**src/rtl/dw03_bictr_dcnto_pkg.sv**
```systemverilog
// rtl/dw03_bictr_dcnto_pkg.sv - shared constants and direction encoding for the
// dynamic terminal-count up/down counter.
package dw03_bictr_dcnto_pkg;

  localparam int DEFAULT_WIDTH = 8;

  typedef enum logic {
    DIR_DN = 1'b0,
    DIR_UP = 1'b1
  } dir_e;

endpackage

```
**src/rtl/dw03_bictr_dcnto_nxt.sv**
```systemverilog
// rtl/dw03_bictr_dcnto_nxt.sv - combinational next-count selection (load, up, down, hold).
// DCNTO_AUTORELOAD_EN adds a reload-from-data path on terminal count.
module dw03_bictr_dcnto_nxt
  import dw03_bictr_dcnto_pkg::*;
#(
  parameter int width = DEFAULT_WIDTH
) (
  input  logic [width-1:0] count,
  input  logic [width-1:0] data,
  input  logic             up_dn,
  input  logic             load,
  input  logic             cen,
`ifdef DCNTO_AUTORELOAD_EN
  input  logic             tercnt,
`endif
  output logic [width-1:0] next_count
);

  always_comb begin
    next_count = count;
    if (!load) begin
      next_count = data;
    end
`ifdef DCNTO_AUTORELOAD_EN
    // Reloading on terminal count turns the counter into a data..count_to modulo counter.
    else if (cen && tercnt) begin
      next_count = data;
    end
`endif
    else if (cen && (dir_e'(up_dn) == DIR_UP)) begin
      next_count = count + width'(1);
    end else if (cen) begin
      next_count = count - width'(1);
    end
  end

endmodule

```
**src/rtl/dw03_bictr_dcnto.sv**
```systemverilog
// rtl/dw03_bictr_dcnto.sv - loadable up/down counter with a combinational dynamic
// terminal-count flag; DCNTO_AUTORELOAD_EN selects reload-on-terminal-count.
module dw03_bictr_dcnto
  import dw03_bictr_dcnto_pkg::*;
#(
  parameter int width = DEFAULT_WIDTH
) (
  input  logic             clk,
  input  logic             reset,
  input  logic [width-1:0] data,
  input  logic [width-1:0] count_to,
  input  logic             up_dn,
  input  logic             load,
  input  logic             cen,
  output logic [width-1:0] count,
  output logic             tercnt
);

  logic [width-1:0] next_count;

  // Unregistered so the flag follows count_to changes within the same cycle.
  assign tercnt = (count == count_to);

  dw03_bictr_dcnto_nxt #(
    .width(width)
  ) u_nxt (
    .count     (count),
    .data      (data),
    .up_dn     (up_dn),
    .load      (load),
    .cen       (cen),
`ifdef DCNTO_AUTORELOAD_EN
    .tercnt    (tercnt),
`endif
    .next_count(next_count)
  );

  always_ff @(posedge clk) begin
    if (!reset) begin
      count <= '0;
    end else begin
      count <= next_count;
    end
  end

endmodule

```
**config.mk**
```make
export PLATFORM = ihp-sg13g2
export DESIGN_NAME = dw03_bictr_dcnto
export DESIGN_NICKNAME = d
export VERILOG_FILES = /design/src/rtl/dw03_bictr_dcnto_pkg.sv /design/src/rtl/dw03_bictr_dcnto_nxt.sv /design/src/rtl/dw03_bictr_dcnto.sv
export SDC_FILE = /design/constraint.sdc
export NUM_CORES = 1
export LEC_CHECK = 0
export ABC_AREA = 1
export BUFFER_PORTS_ARGS = -buffer_cell sg13g2_buf_2
export CAP_MARGIN = 20
export CORE_AREA = 18 18 81 84
export DETAILED_ROUTE_END_ITERATION = 8
export DIE_AREA = 0 0 99 102
export PLACE_DENSITY = 0.62
export SKIP_LAST_GASP = 1
export SYNTH_ARGS = -nofsm -noshare
export SYNTH_HDL_FRONTEND = slang
export SYNTH_SLANG_ARGS = --single-unit
```
**constraint.sdc**
```tcl
create_clock -name clk -period 1.2 [get_ports clk]
set_input_delay 0.18 -clock clk [delete_from_list [all_inputs] [get_ports clk]]
set_output_delay 0.18 -clock clk [all_outputs]
set_load 0.1 [all_outputs]
```
**ihp-sg13g2_excerpts/config.mk**
```make
# Some lines of ihp-sg13g2/config.mk
# The design's config.mk overrides what is set with ?=.
export DONT_USE_CELLS += \
sg13g2_lgcp_1 \
sg13g2_sighold \
sg13g2_slgcp_1 \
sg13g2_dfrbp_2
export IO_PLACER_V ?= Metal2
export IO_PLACER_H ?= Metal3
export CORE_MARGIN ?= 17.5
export PLACE_DENSITY ?= 0.65
export MIN_ROUTING_LAYER    ?= Metal2
export MAX_ROUTING_LAYER    ?= Metal5
```
**ihp-sg13g2_excerpts/tech.lef**
```lef
# Some lines of ihp-sg13g2/lef/sg13g2_tech.lef
LAYER Metal2
  TYPE ROUTING ;
  DIRECTION VERTICAL ;
  PITCH 0.48 ;
  WIDTH 0.20 ;
END Metal2
LAYER Metal3
  TYPE ROUTING ;
  DIRECTION HORIZONTAL ;
  PITCH 0.42 ;
  WIDTH 0.20 ;
END Metal3
LAYER Metal4
  TYPE ROUTING ;
  DIRECTION VERTICAL ;
  PITCH 0.48 ;
  WIDTH 0.20 ;
END Metal4
LAYER Metal5
  TYPE ROUTING ;
  DIRECTION HORIZONTAL ;
  PITCH 0.42 ;
  WIDTH 0.20 ;
END Metal5
# Some lines of ihp-sg13g2/lef/sg13g2_stdcell.lef
SITE CoreSite
  CLASS CORE ;
  SIZE 0.48 BY 3.78 ;
END CoreSite
```
**ihp-sg13g2_excerpts/setRC.tcl**
```tcl
# Some lines of ihp-sg13g2/setRC.tcl
# Resistance in kohm and capacitance in pF, per um of wire. Final timing uses extracted values instead.
set_layer_rc -layer Metal2 -resistance 2.53519E-03 -capacitance 1.69121E-04
set_layer_rc -layer Metal3 -resistance 1.54329E-03 -capacitance 1.82832E-04
set_layer_rc -layer Metal4 -resistance 6.31424E-04 -capacitance 1.66454E-04
set_layer_rc -layer Metal5 -resistance 6.84051E-04 -capacitance 8.57431E-05
set_wire_rc -signal -resistance 2.07259E-03 -capacitance 1.73072E-04
set_wire_rc -clock -resistance 2.48603E-03 -capacitance 1.44812E-04
```
**ihp-sg13g2_excerpts/cells.lib**
```liberty
/* Excerpt of the cell library that the flow read, with its values unchanged. It holds, for a
   selection of cell families, the type with the most total area after synthesis of run 1. Some
   cells of the worst setup path after layout of run 1 are included. Some of that path's arcs have
   their delay table, in full. Where several tables fit an arc's edges, the slowest sets its delay;
   tables that set no delay on this path are left out. Everything else is left out. */
/* ihp-sg13g2/lib/sg13g2_stdcell_typ_1p20V_25C.lib */
library (sg13g2_stdcell_typ_1p20V_25C) {
  delay_model : table_lookup;
  capacitive_load_unit (1,pf);
  leakage_power_unit : "1pW";
  time_unit : "1ns";
  voltage_unit : "1V";
  nom_temperature : 25;
  nom_voltage : 1.2;
  operating_conditions (sg13g2_stdcell_typ_1p20V_25C) {
    process : 1;
    temperature : 25;
    voltage : 1.2;
  }
  lu_table_template (TIMING_DELAY_7x7ds1) {
    variable_1 : input_net_transition;
    variable_2 : total_output_net_capacitance;
  }
  cell (sg13g2_a21oi_1) {
    area : 9.072;
    cell_leakage_power : 114.477;
    pin (Y) {
      direction : "output";
      function : "!((A1*A2)+B1)";
      max_capacitance : 0.3;
    }
    pin (A1) {
      direction : "input";
      capacitance : 0.00301392;
    }
    pin (A2) {
      direction : "input";
      capacitance : 0.00304949;
    }
    pin (B1) {
      direction : "input";
      capacitance : 0.00287829;
    }
  }
  cell (sg13g2_buf_8) {
    area : 23.5872;
    pin (X) {
      direction : "output";
      function : "A";
      max_capacitance : 2.4;
      timing () {
        related_pin : "A";
        timing_sense : positive_unate;
        timing_type : combinational;
        cell_rise (TIMING_DELAY_7x7ds1) {
          index_1 ("0.0186, 0.0966, 0.174, 0.3294, 0.6408, 1.263, 2.5074");
          index_2 ("0.001, 0.1872, 0.312, 0.5184, 0.864, 1.44, 2.4");
          values ( \
            "0.0558704, 0.128711, 0.172578, 0.244419, 0.365035, 0.565099, 0.898737", \
            "0.0936785, 0.167695, 0.211413, 0.283443, 0.403843, 0.604508, 0.938082", \
            "0.118276, 0.194256, 0.23788, 0.309986, 0.430223, 0.630608, 0.964049", \
            "0.153844, 0.234287, 0.277558, 0.348997, 0.468887, 0.668695, 1.00243", \
            "0.202884, 0.292883, 0.335451, 0.406911, 0.526009, 0.725633, 1.05896", \
            "0.269509, 0.377137, 0.419155, 0.489546, 0.608051, 0.806617, 1.13888", \
            "0.359444, 0.487487, 0.536873, 0.606497, 0.725066, 0.923544, 1.25452" \
          );
        }
      }
    }
    pin (A) {
      direction : "input";
      capacitance : 0.00856578;
    }
  }
  cell (sg13g2_dfrbpq_1) {
    area : 48.9888;
    cell_leakage_power : 510.516;
    pin (Q) {
      direction : "output";
      function : "IQ";
      max_capacitance : 0.3;
    }
    pin (CLK) {
      direction : "input";
      capacitance : 0.00276968;
    }
    pin (D) {
      direction : "input";
      capacitance : 0.00141962;
    }
    pin (RESET_B) {
      direction : "input";
      capacitance : 0.00508666;
    }
    ff (IQ,IQN) {
      clear : "RESET_B'";
      clocked_on : "CLK";
      next_state : "D";
    }
  }
  cell (sg13g2_nand2_1) {
    area : 7.2576;
    cell_leakage_power : 81.2456;
    pin (Y) {
      direction : "output";
      function : "!(A*B)";
      max_capacitance : 0.3;
    }
    pin (A) {
      direction : "input";
      capacitance : 0.00288593;
    }
    pin (B) {
      direction : "input";
      capacitance : 0.00297812;
    }
  }
  cell (sg13g2_nor4_2) {
    area : 21.7728;
    pin (Y) {
      direction : "output";
      function : "!(A+B+C+D)";
      max_capacitance : 0.6;
      timing () {
        related_pin : "C";
        timing_sense : negative_unate;
        timing_type : combinational;
        cell_rise (TIMING_DELAY_7x7ds1) {
          index_1 ("0.0186, 0.0966, 0.174, 0.3294, 0.6408, 1.263, 2.5074");
          index_2 ("0.001, 0.0468, 0.078, 0.1296, 0.216, 0.36, 0.6");
          values ( \
            "0.0914896, 0.366506, 0.550948, 0.855455, 1.36546, 2.2153, 3.6316", \
            "0.115165, 0.392629, 0.577629, 0.883228, 1.39341, 2.24354, 3.6603", \
            "0.13108, 0.416917, 0.602156, 0.908036, 1.41844, 2.26848, 3.6865", \
            "0.153907, 0.466131, 0.653109, 0.959166, 1.47017, 2.32141, 3.73868", \
            "0.184139, 0.555214, 0.753106, 1.06475, 1.57717, 2.42881, 3.84633", \
            "0.230443, 0.693614, 0.92144, 1.25852, 1.78741, 2.64101, 4.05772", \
            "0.308915, 0.898428, 1.17894, 1.57503, 2.16212, 3.05847, 4.48963" \
          );
        }
      }
    }
    pin (A) {
      direction : "input";
      capacitance : 0.00575888;
    }
    pin (B) {
      direction : "input";
      capacitance : 0.00571716;
    }
    pin (C) {
      direction : "input";
      capacitance : 0.00567206;
    }
    pin (D) {
      direction : "input";
      capacitance : 0.00553397;
    }
  }
  cell (sg13g2_o21ai_1) {
    area : 9.072;
    cell_leakage_power : 126.64;
    pin (Y) {
      direction : "output";
      function : "!((A1+A2)*B1)";
      max_capacitance : 0.3;
    }
    pin (A1) {
      direction : "input";
      capacitance : 0.00337155;
    }
    pin (A2) {
      direction : "input";
      capacitance : 0.0033406;
    }
    pin (B1) {
      direction : "input";
      capacitance : 0.00320963;
    }
  }
  cell (sg13g2_xnor2_1) {
    area : 14.5152;
    cell_leakage_power : 194.767;
    pin (Y) {
      direction : "output";
      function : "!(A^B)";
      max_capacitance : 0.3;
      timing () {
        related_pin : "B";
        timing_sense : positive_unate;
        timing_type : combinational;
        when : "A";
        cell_rise (TIMING_DELAY_7x7ds1) {
          index_1 ("0.0186, 0.0966, 0.174, 0.3294, 0.6408, 1.263, 2.5074");
          index_2 ("0.001, 0.0234, 0.039, 0.0648, 0.108, 0.18, 0.3");
          values ( \
            "0.0680719, 0.134896, 0.177704, 0.248856, 0.36832, 0.567506, 0.899342", \
            "0.100331, 0.168662, 0.211868, 0.283028, 0.402285, 0.601294, 0.933372", \
            "0.121679, 0.190904, 0.234317, 0.305513, 0.424818, 0.623668, 0.955764", \
            "0.151833, 0.223555, 0.266759, 0.337825, 0.457747, 0.656362, 0.988317", \
            "0.193827, 0.272249, 0.315637, 0.386263, 0.505466, 0.704191, 1.03646", \
            "0.248798, 0.339586, 0.384086, 0.45566, 0.573466, 0.77121, 1.1025", \
            "0.320612, 0.432492, 0.480335, 0.552726, 0.672576, 0.87284, 1.20327" \
          );
        }
      }
    }
    pin (A) {
      direction : "input";
      capacitance : 0.00562179;
    }
    pin (B) {
      direction : "input";
      capacitance : 0.00508831;
    }
  }
}
```
The excerpt's cells in the synthesized netlist of run 1.
Instances and area: dfrbpq_1 (number 8, area 391.9 µm²); xnor2_1 (number 11, area 159.7 µm²); nand2_1 (number 14, area 101.6 µm²); a21oi_1 (number 11, area 99.8 µm²); o21ai_1 (number 6, area 54.4 µm²); types not in the excerpt (18) (number 46, area 438.8 µm²); total (number 96, area 1246.2 µm²).

Cell delays on the worst setup path of the routed design of run 1. Extracted parasitics: loads include the wires, and delays are computed at the effective capacitance, not at the whole load.

Kind: register -> output. Launch clock arrival: 0.1558 ns.

Arc by arc: dfrbpq_2 (timing arc CLK -> Q, edges rise -> rise, wire delay to the input 0.0000 ns, input slew 0.0576 ns, output load 0.0147 pF, cell delay 0.2076 ns, output arrival 0.3634 ns); xnor2_1 (timing arc B -> Y, edges rise -> rise, wire delay to the input 0.0001 ns, input slew 0.0430 ns, output load 0.0039 pF, cell delay 0.0869 ns, output arrival 0.4505 ns); nand4_1 (timing arc D -> Y, edges rise -> fall, wire delay to the input 0.0000 ns, input slew 0.0649 ns, output load 0.0139 pF, cell delay 0.2018 ns, output arrival 0.6523 ns); nor4_2 (timing arc C -> Y, edges fall -> rise, wire delay to the input 0.0003 ns, input slew 0.1836 ns, output load 0.0098 pF, cell delay 0.1877 ns, output arrival 0.8403 ns); buf_8 (timing arc A -> X, edges rise -> rise, wire delay to the input 0.0001 ns, input slew 0.1539 ns, output load 0.1025 pF, cell delay 0.1522 ns, output arrival 0.9926 ns).

Data arrival time: 0.9939 ns. Required time: 1.0200 ns. Path slack: 0.0261 ns.

==> results of run 1 <==
-- worst max-delay path, stage by stage (launching register included) --
cell and delay [ns]:
dfrbpq_2 0.21, xnor2_1 0.09, nand4_1 0.20, nor4_2 0.19
buf_8 0.15
-- layout make-up --
type,count,area (um2),area share (%)
flip-flops and latches,8,406.4,23.43
inverters,10,61.69,3.556
multi-input cells,77,807.4,46.55
tie cells,8,58.06,3.347
clock buffers,3,27.22,1.569
repair buffers,42,373.8,21.55
-- synth_stat cells --
master,n,area [um2]
a21o_1,1,12.70
a21oi_1,11,99.79
a21oi_2,1,14.52
a22oi_1,8,86.79
and3_1,1,12.70
dfrbpq_1,8,391.9
inv_1,9,48.99
inv_4,1,10.89
nand2_1,14,101.6
nand2_2,3,32.66
nand2b_1,4,36.29
nand3_1,6,54.43
nand3b_1,1,12.70
nand4_1,2,21.77
nor2_1,2,14.52
nor2_2,1,10.89
nor2b_2,1,12.70
nor3_1,1,9.072
nor4_1,1,10.89
o21ai_1,6,54.43
tiehi,1,7.258
xnor2_1,11,159.7
xor2_1,2,29.03
-- what timing repair did --
action | in CTS | in global routing
setup buffers | 0 | 8
hold buffers | 0 | 0
pin swaps | 2 | 6
setup endpoints to repair | 1 | 3
resized for setup | 2 | 3
-- routing by layer --
metal	up-vias	GRT usage [%]	wire length [um]
Metal1	432	-	-
Metal2	328	11.24	1655
Metal3	8	7.172	1337
Metal4	0	0	39
Metal5	-	0	0
-- worst paths after layout --
check / from / endpoint / slack, ns / cells after the start
min reg2reg: count[1] / count[1] / 0.38 / 2
max: count[2] / tercnt / 0.03 / 4
max reg2reg: count[1] / count[7] / 0.07 / 11
min: data[6] / count[6] / 0.25 / 3
-- cell families (layout without fill, tap and decap cells) --
| logic type | after synthesis | in the layout | synth area share, % |
|---|---|---|---|
| flops | 8 | 8 | 31.45 |
| other cells | 1 | 8 | 0.5824 |
| buf+inv | 10 | 55 | 4.805 |
| xor+xnor | 13 | 13 | 15.14 |
| simple gates | 37 | 37 | 26.50 |
| compound gates | 27 | 27 | 21.52 |
-- report_power, final --
group	switching, mW	internal [mW]	total [mW]
combinational	0.176	0.0993	0.275
clock	0.0662	0.0497	0.116
sequential	0.0144	0.390	0.404
==> impl_results.md, run 1 <==
- Status: finished, final reports clean
- Finished Core Util: 43.26%
- Inserted Clock Buffers: 3
- Netlist cell types: 23
- Post-route setup slack: 0.02607 ns
- FF+latch count, synth: 8
- DRT Wirelength: 3033 um
- Max clock buf depth: 2
- CTS Sinks: 8
- Power Total: 0.7957 mW
- Fin Hold WS: 0.2517 ns
- Slew headroom: 91.37%
- Fin crit share: 97.83%
- Max Cap Violations: 0
- H-tree Lvls: 1
- Design area: 1735 um2
- Largest registers: count (8)
- Clk pin slew, worst setup/hold paths: 0.06 ns
- Final hold viol count: 0
- Layout area overhead: 39.16%
- Gpl congestion: 0.4928
- Initial cell density of the core: 31.09%
- Io pins: 30
- # DRC: 0
- Clock Skew: 0.001666 ns
- Area post-placement: 1622 um2
- Post-DP HPWL: 2433 um
- Number of synthesis warnings: 1
- Global route total overflow: 0
- Rows: 17
- Worst-Skew Late Latency: 0.16 ns
- DR pass1 iterations: 4
- Setup TNS: 0 ns
- DR vias: 768
- Root Buffer: buf_2
- Pwr dens: 458.7 nW/um2
- First-pass GRT wire length: 4896 um
- Crit path required time: 1.02 ns
- Chip width: 99 um
- Core footprint: 4010 um2
- Layout Nets: 171
- Fin crit period: 1.174 ns
- Crit Path Max Fanout: 4
- CP Capture Type: primary output
- Synthesized cell area: 1246 um2
- Num tapcells: 0
- Synthesized instance count: 96
- Vias per std cell: 5.189
- WP data arrival: 0.99 ns
- Die Y: 102 um
- Share of layout cells above drive strength 1: 35.14%
- Startpoint type of the worst setup path: flop
- Largest register FFs: 8
- Worst vdd ir: 3028 uV
- Reg with most FFs: count
- Largest net degree at the start of global routing: 9
- WL/cell: 20.49 um
- Buffers on Ports: 29
- Total track usage: 4.506%
- Max-fanout violation count: 0
- HP Class: primary input to flop
- Fmax: 851.8 MHz
- Initial antenna violation count: 0
- FILL cells: 272
- Worst-Margin Slew: 0.2163 ns
- Pleak: 146.8 nW
- Syn Area/Cell: 12.98 um2
- First-iteration detailed-routing DRC count: 71
- Register area share after synthesis: 31.45%
- RSZ-0062 raised after global routing: yes
- # setup viols final: 0
- # diodes: 0
- ANT nets after route: 0
- Critical path class: flop to primary output
- Cell Count, Final, Fillers Out: 148
- Post-Place Cells: 137
- Most common cell after layout, fill and taps aside: buf_2
- Full die area: 10,100 um2
- Final slew viol count: 0
- Most frequent cells in the layout: 32 x buf_2, 13 x nand2_1, 12 x buf_1
- CTS tree: built
- Pre-CTS WS: 0.03699 ns
- Vias in the first global route: 794
Power figures use the tool's default switching activity.
==> inputs of run 2 (changes only) <==
- ABC_AREA: 1 -> 0
- PLACE_DENSITY: 0.62 -> 0.63
==> impl_results.md, run 2 <==
- R2r setup slk: 0.16 ns (was 0.07 ns)
- Layout Nets: 149 (was 171)
- Most common cell after layout, fill and taps aside: buf_2 (unchanged)
- Max clock buf depth: 2 (unchanged)
- Final hold viol count: 0 (unchanged)
- Pwr dens: 474.5 nW/um2 (was 458.7 nW/um2)
- Crit path launch: count[3] (was count[2])
- # setup viols final: 0 (unchanged)
- End of the critical path: tercnt (unchanged)
- Multi-input logic area: 749.3 um2 (was 807.4 um2)
- Die Y: 102 um (unchanged)
- Clock Skew: 0.003518 ns (was 0.001666 ns)
- Crit path required time: 1.02 ns (about the same)
- Setup TNS: 0 ns (unchanged)
- Startpoint type of the worst setup path: flop (unchanged)
- HP Class: primary input to flop (unchanged)
- Buffers on Ports: 29 (unchanged)
- Layout area overhead: 21.23% (was 39.16%)
- Worst vdd ir: 2030 uV (was 3028 uV)
- Inserted Clock Buffers: 3 (unchanged)
- CP Capture Type: primary output (unchanged)
- Register Area: 406.4 um2 (unchanged)
- DR pass1 iterations: 4 (unchanged)
- DR vias: 678 (was 768)
- DRT Wirelength: 2818 um (was 3033 um)
- Top-count cell post-synth: xnor2_1 (was nand2_1)
- Yosys top cell by area: dfrbpq_1 (unchanged)
- ANT nets after route: 0 (unchanged)
- Root Buffer: buf_2 (unchanged)
- Netlist cell types: 25 (was 23)
- FF+latch count, synth: 8 (unchanged)
- Top FF cell, synth: dfrbpq_1 (unchanged)
- Post-CTS Setup Inserts: 0 (unchanged)
- Max Cap Violations: 0 (unchanged)
- Post-route setup slack: 0.1231 ns (was 0.02607 ns)
- Synth top area cells: dfrbpq_1 30%, xnor2_1 13%, buf_8 9.1% (was dfrbpq_1 31%, xnor2_1 13%, nand2_1 8.2%)
- Initial antenna violation count: 0 (unchanged)
- Crit-path max cell delay: 0.23 ns (was 0.21 ns)
- Cell family with most CP delay: flip-flops (was simple AND/OR/NAND/NOR gates)
- Clk pin slew, worst setup/hold paths: 0.05 ns (was 0.06 ns)
- Fmax: 928.6 MHz (was 851.8 MHz)
- First-iteration detailed-routing DRC count: 38 (was 71)
- Slowest-stage cell, CP: dfrbpq_2 (unchanged)
- FILL cells: 280 (was 272)
- Global route total overflow: 0 (unchanged)
- Max-fanout violation count: 0 (unchanged)
- Most frequent cells in the layout: 31 x buf_2, 12 x xnor2_1, 8 x a21oi_1, 8 x dfrbpq_2, 8 x tiehi (was 32 x buf_2, 13 x nand2_1, 12 x buf_1)
- Gpl congestion: 0.5121 (was 0.4928)
- Register area share after synthesis: 30.17% (was 31.45%)
- Pre-CTS WS: 0.1035 ns (was 0.03699 ns)
- # DRC: 0 (unchanged)
- Initial cell density of the core: 32.40% (was 31.09%)
- Vias per std cell: 5.381 (was 5.189)
- RSZ-0062 raised after global routing: no (was yes)
- Vias in the first global route: 733 (was 794)
- Reg2reg start: count[2] (was count[1])
- Rows: 17 (unchanged)
- Core footprint: 4010 um2 (unchanged)
- Worst-Skew Late Latency: 0.15 ns (was 0.16 ns)
- R2r endpoint: count[7] (unchanged)
- CTS Sinks: 8 (unchanged)
- First-pass GRT wire length: 4600 um (was 4896 um)
- Post-DP HPWL: 2380 um (was 2433 um)
- Reg2reg path depth: 5 (was 11)
- H-tree Lvls: 1 (unchanged)
- Largest registers: count (8) (unchanged)
- Final slew viol count: 0 (unchanged)
- Chip width: 99 um (unchanged)
- Crit Path Max Fanout: 6 (was 4)
- Post-synth top cells: 12 x xnor2_1, 8 x a21oi_1, 8 x dfrbpq_1 (was 14 x nand2_1, 11 x a21oi_1, 11 x xnor2_1)
- Fin crit share: 89.74% (was 97.83%)
- Metal4 WL: 62 um (was 39 um)
- Worst-Margin Slew: 0.2194 ns (was 0.2163 ns)
- # diodes: 0 (unchanged)
- Area share of the largest cell type after synthesis: 30.17% (was 31.45%)
- Synthesized cell area: 1299 um2 (was 1246 um2)
- WP buf/inv: 1 (unchanged)
- Largest register FFs: 8 (unchanged)
- Wire length on Metal3: 1221 um (was 1337 um)
- Full die area: 10,100 um2 (unchanged)
- Slew headroom: 91.25% (was 91.37%)
- Synthesized instance count: 87 (was 96)
- Largest net degree at the start of global routing: 9 (unchanged)
- Pleak: 155.2 nW (was 146.8 nW)
- Critical path class: flop to primary output (unchanged)
- Share of layout cells above drive strength 1: 36.51% (was 35.14%)
- Number of synthesis warnings: 1 (unchanged)
- Crit. path cell count: 4 (unchanged)
- Metal2 WL: 1535 um (was 1655 um)
- WL/cell: 22.37 um (was 20.49 um)
- Io pins: 30 (unchanged)
- Syn Area/Cell: 14.93 um2 (was 12.98 um2)
- Status: finished, final reports clean (unchanged)
- WP data arrival: 0.90 ns (was 0.99 ns)
- Num tapcells: 0 (unchanged)
- Reg with most FFs: count (unchanged)
- CP cell instances: xnor2_1 > nand4_1 > nor2_2 > buf_4 (was xnor2_1 > nand4_1 > nor4_2 > buf_8)
- Total track usage: 4.151% (was 4.506%)
- CTS tree: built (unchanged)
- Fin crit period: 1.077 ns (was 1.174 ns)
[run 2: changes by cell type after synthesis, sizes merged, moves of 5 or more]
cell	change
nand2	-13
a22oi	-7
and2	+6
buf	+6
inv	-6
nand4	+5
[run 2: logic make-up (layout without fill, tap and decap cells)]
kind of cell	Yosys count	in the layout	synth area share [%]
other	1	8	0.5587
XOR/XNOR	15	15	16.76
multiplexers	2	2	2.933
AO/OA/AOI/OAI	14	14	9.914
buffers and inverters	10	42	11.87
flip-flops	8	8	30.17
AND/OR/NAND/NOR	37	37	27.79
[run 2: final cells by class]
| type | count | share of cell area, % |
|---|---|---|
| sequential | 8 | 25.81 |
| clock buffer | 3 | 1.728 |
| multi-input combinational | 68 | 47.58 |
| tie | 8 | 3.687 |
| timing repair buffer | 35 | 19.82 |
| inverter | 4 | 1.382 |
[run 2: metal layers]
metal   share of wire (%)  track usage (%)  vias to the layer above
Metal3                 43            6.132                       13
Metal5                  0                0                        -
Metal2                 54            10.95                      290
Metal4                2.2                0                        0
Metal1                  -                -                      375
[run 2: how the worst min path moves through the flow]
stage / start / end / slack (ns) / cells past startpoint
2_1_floorplan: data[3] / count[3] / 0.31 / 2
3_3_place_gp: count[7] / count[7] / 0.37 / 3
3_5_place_dp: count[7] / count[7] / 0.38 / 3
4_1_cts: data[5] / count[5] / 0.21 / 3
6_report: data[5] / count[5] / 0.21 / 3
5_1_grt: data[3] / count[3] / 0.21 / 3
[run 2: metrics by stage]
stage | hold WS [ns] | std cells | power, mW | instance area, um2 | util, %
global route | 0.2140 | 126 | 0.7877 | 1575 | 39.28
global placement | 0.3681 | 123 | 0.6413 | 1542 | 38.46
finish | 0.2144 | 126 | 0.7472 | 1575 | 39.28
CTS | 0.2099 | 126 | 0.7525 | 1569 | 39.14
floorplan | 0.3071 | 94 | 0.6007 | 1368 | -
detailed placement | 0.3780 | 123 | 0.6449 | 1542 | 38.46
[run 2: what timing repair did]
action | 4_1_cts | 5_1_grt
endpoints found under the setup margin | 0 | 1
gates resized for setup | 0 | 1
hold buffers | 0 | 0
[run 2: report_power, final]
group	switching, mW	internal [mW]	total [mW]
Clock	0.0587	0.0495	0.108
Combinational	0.140	0.0822	0.222
Sequential	0.0250	0.391	0.416
Total	0.224	0.523	0.747
[run 2: worst reg2reg max path: stages, from the launching register on]
cell and delay [ns]:
dfrbpq_2 0.24, and4_2 0.22, and2_1 0.12, nand4_1 0.15, and4_1 0.12, nor3_2 0.08
==> inputs of run 3 (changes only) <==
- PLACE_DENSITY: 0.63 -> 0.53
- SETUP_SLACK_MARGIN: unset -> 0.2
==> impl_results.md, run 3 (synthesized netlist as in run 2, its figures left out) <==
- Largest net degree at the start of global routing: 9 (unchanged)
- Final slew viol count: 0 (unchanged)
- Share of layout cells above drive strength 1: 35.17% (was 36.51%)
- Metal4 WL: 75 um (was 62 um)
- CTS Hold Bufs: 0 (unchanged)
- # setup viols final: 0 (unchanged)
- Initial antenna violation count: 0 (unchanged)
- Rows: 17 (unchanged)
- Worst vdd ir: 4094 uV (was 2030 uV)
- CTS tree: built (unchanged)
- Power Total: 0.7861 mW (was 0.7472 mW)
- Crit Path Max Fanout: 5 (was 6)
- Most common cell after layout, fill and taps aside: buf_2 (unchanged)
- Most frequent CP cell: buf_1
- Total track usage: 4.474% (was 4.151%)
- Fin crit period: 1.045 ns (was 1.077 ns)
- DR pass1 iterations: 4 (unchanged)
- Critical path class: flop to flop (was flop to primary output)
- Area post-placement: 1548 um2 (was 1542 um2)
- Fin crit share: 87.11% (was 89.74%)
- Largest register FFs: 8 (unchanged)
- Max clock buf depth: 2 (unchanged)
- HP Class: primary input to flop (unchanged)
- Multi-input logic area: 772.9 um2 (was 749.3 um2)
- Layout area overhead: 35.75% (was 21.23%)
- Wire length on Metal3: 1383 um (was 1221 um)
- DR vias: 780 (was 678)
- FILL cells: 273 (was 280)
- CP Capture Type: flop (was primary output)
- Startpoint type of the worst setup path: flop (unchanged)
- Slew headroom: 91.43% (was 91.25%)
- CTS Sinks: 8 (unchanged)
- First-pass GRT wire length: 4874 um (was 4600 um)
- WP data arrival: 1.08 ns (was 0.90 ns)
- CP cell instances: buf_1 > buf_1 > nor4_2 > mux2_2 > nand2_1 > xor2_1 > a21oi_1 (was xnor2_1 > nand4_1 > nor2_2 > buf_4)
- Core footprint: 4010 um2 (unchanged)
- Crit-path max cell delay: 0.21 ns (was 0.23 ns)
- DRT Wirelength: 3158 um (was 2818 um)
- Worst-Skew Late Latency: 0.16 ns (was 0.15 ns)
- Most frequent cells in the layout: 32 x buf_2, 23 x buf_1, 12 x xnor2_1 (was 31 x buf_2, 12 x xnor2_1, 8 x a21oi_1, 8 x dfrbpq_2, 8 x tiehi)
- Global route total overflow: 0 (unchanged)
- Post-Place Cells: 123 (unchanged)
- Fmax: 956.7 MHz (was 928.6 MHz)
- Clock Skew: 0.002875 ns (was 0.003518 ns)
- Worst-Margin Slew: 0.2149 ns (was 0.2194 ns)
- Initial cell density of the core: 32.40% (unchanged)
- Status: finished, final reports clean (unchanged)
- Pwr dens: 445.7 nW/um2 (was 474.5 nW/um2)
- Fin Hold WS: 0.2161 ns (was 0.2144 ns)
- Design area: 1764 um2 (was 1575 um2)
- WL/cell: 21.78 um (was 22.37 um)
- H-tree Lvls: 1 (unchanged)
- Vias in the first global route: 767 (was 733)
- ANT nets after route: 0 (unchanged)
- Cell Count, Final, Fillers Out: 145 (was 126)
- Inserted Clock Buffers: 3 (unchanged)
- Metal2 WL: 1699 um (was 1535 um)
- Max Cap Violations: 0 (unchanged)
- Register Area: 406.4 um2 (unchanged)
- Io pins: 30 (unchanged)
- Reg with most FFs: count (unchanged)
- Die Y: 102 um (unchanged)
- Largest registers: count (8) (unchanged)
- First-iteration detailed-routing DRC count: 39 (was 38)
- Buffers on Ports: 29 (unchanged)
- Full die area: 10,100 um2 (unchanged)
- Pleak: 145.3 nW (was 155.2 nW)
- Setup TNS: 0 ns (unchanged)
- Root Buffer: buf_2 (unchanged)
- Num tapcells: 0 (unchanged)
- Gpl congestion: 0.4707 (was 0.5121)
- # DRC: 0 (unchanged)
- Slowest-stage cell, CP: dfrbpq_2 (unchanged)
- Chip width: 99 um (unchanged)
- RSZ-0062 raised after global routing: yes (was no)
- Crit path required time: 1.24 ns (was 1.02 ns)
- Post-DP HPWL: 2436 um (was 2380 um)
- Layout Nets: 168 (was 149)
- Max-fanout violation count: 0 (unchanged)
- Clk pin slew, worst setup/hold paths: 0.06 ns (was 0.05 ns)
- Vias per std cell: 5.379 (was 5.381)
- # diodes: 0 (unchanged)
- Final hold viol count: 0 (unchanged)
==> run 3: repair_timing <==
| item | in CTS | in global routing |
|---|---|---|
| pin swaps | 6 | 7 |
| gates resized for setup | 2 | 5 |
| setup buffers | 12 | 7 |
| gates cloned | 0 | 0 |
| endpoints found under the setup margin | 4 | 7 |
==> run 3: worst paths after layout <==
path                  from        to  slack, ns  depth (start not counted)
hold reg to reg   count[7]  count[7]       0.49                          4
setup reg to reg  count[2]  count[4]       0.15                          7
hold / removal     data[4]  count[4]       0.22                          3
setup / recovery  count[2]  count[4]       0.15                          7
==> run 3: power by group <==
group	switching (mW)	internal, mW
Combinational	0.163	0.102
Clock	0.0666	0.0497
Sequential	0.0140	0.390
==> run 3: layout make-up <==
cell class                      count  area share (%)
Clock buffer                        3           1.543
Inverter                            4           1.235
Multi-Input combinational cell     68           43.83
Timing Repair Buffer               54           27.06
Sequential cell                     8           23.05
Tie cell                            8           3.292
==> run 3: metal layers <==
layer   up-vias  track usage [%]  part of all wire (%)
Metal1      415                -                     -
Metal2      345            11.66                    54
Metal4        0                0                   2.4
Metal5        -                0                     0
Metal3       20            6.726                    44
==> run 3: per-stage QoR <==
step           utilization [%]  setup slack, ns
2_1_floorplan                -         0.006934
3_3_place_gp             38.60           0.1639
3_5_place_dp             38.60           0.1368
4_1_cts                  41.86           0.1413
5_1_grt                  43.98          0.08057
6_report                 43.98           0.1547
==> run 3: critical path: cells and delay by family, from the launching register on <==
family | cells | cell delay [ns]
flip-flops | 1 | 0.21
multiplexers | 1 | 0.15
buffers and inverters | 2 | 0.15
XOR/XNOR | 1 | 0.11
AND/OR/NAND/NOR | 2 | 0.21
AO/OA/AOI/OAI | 1 | 0.09
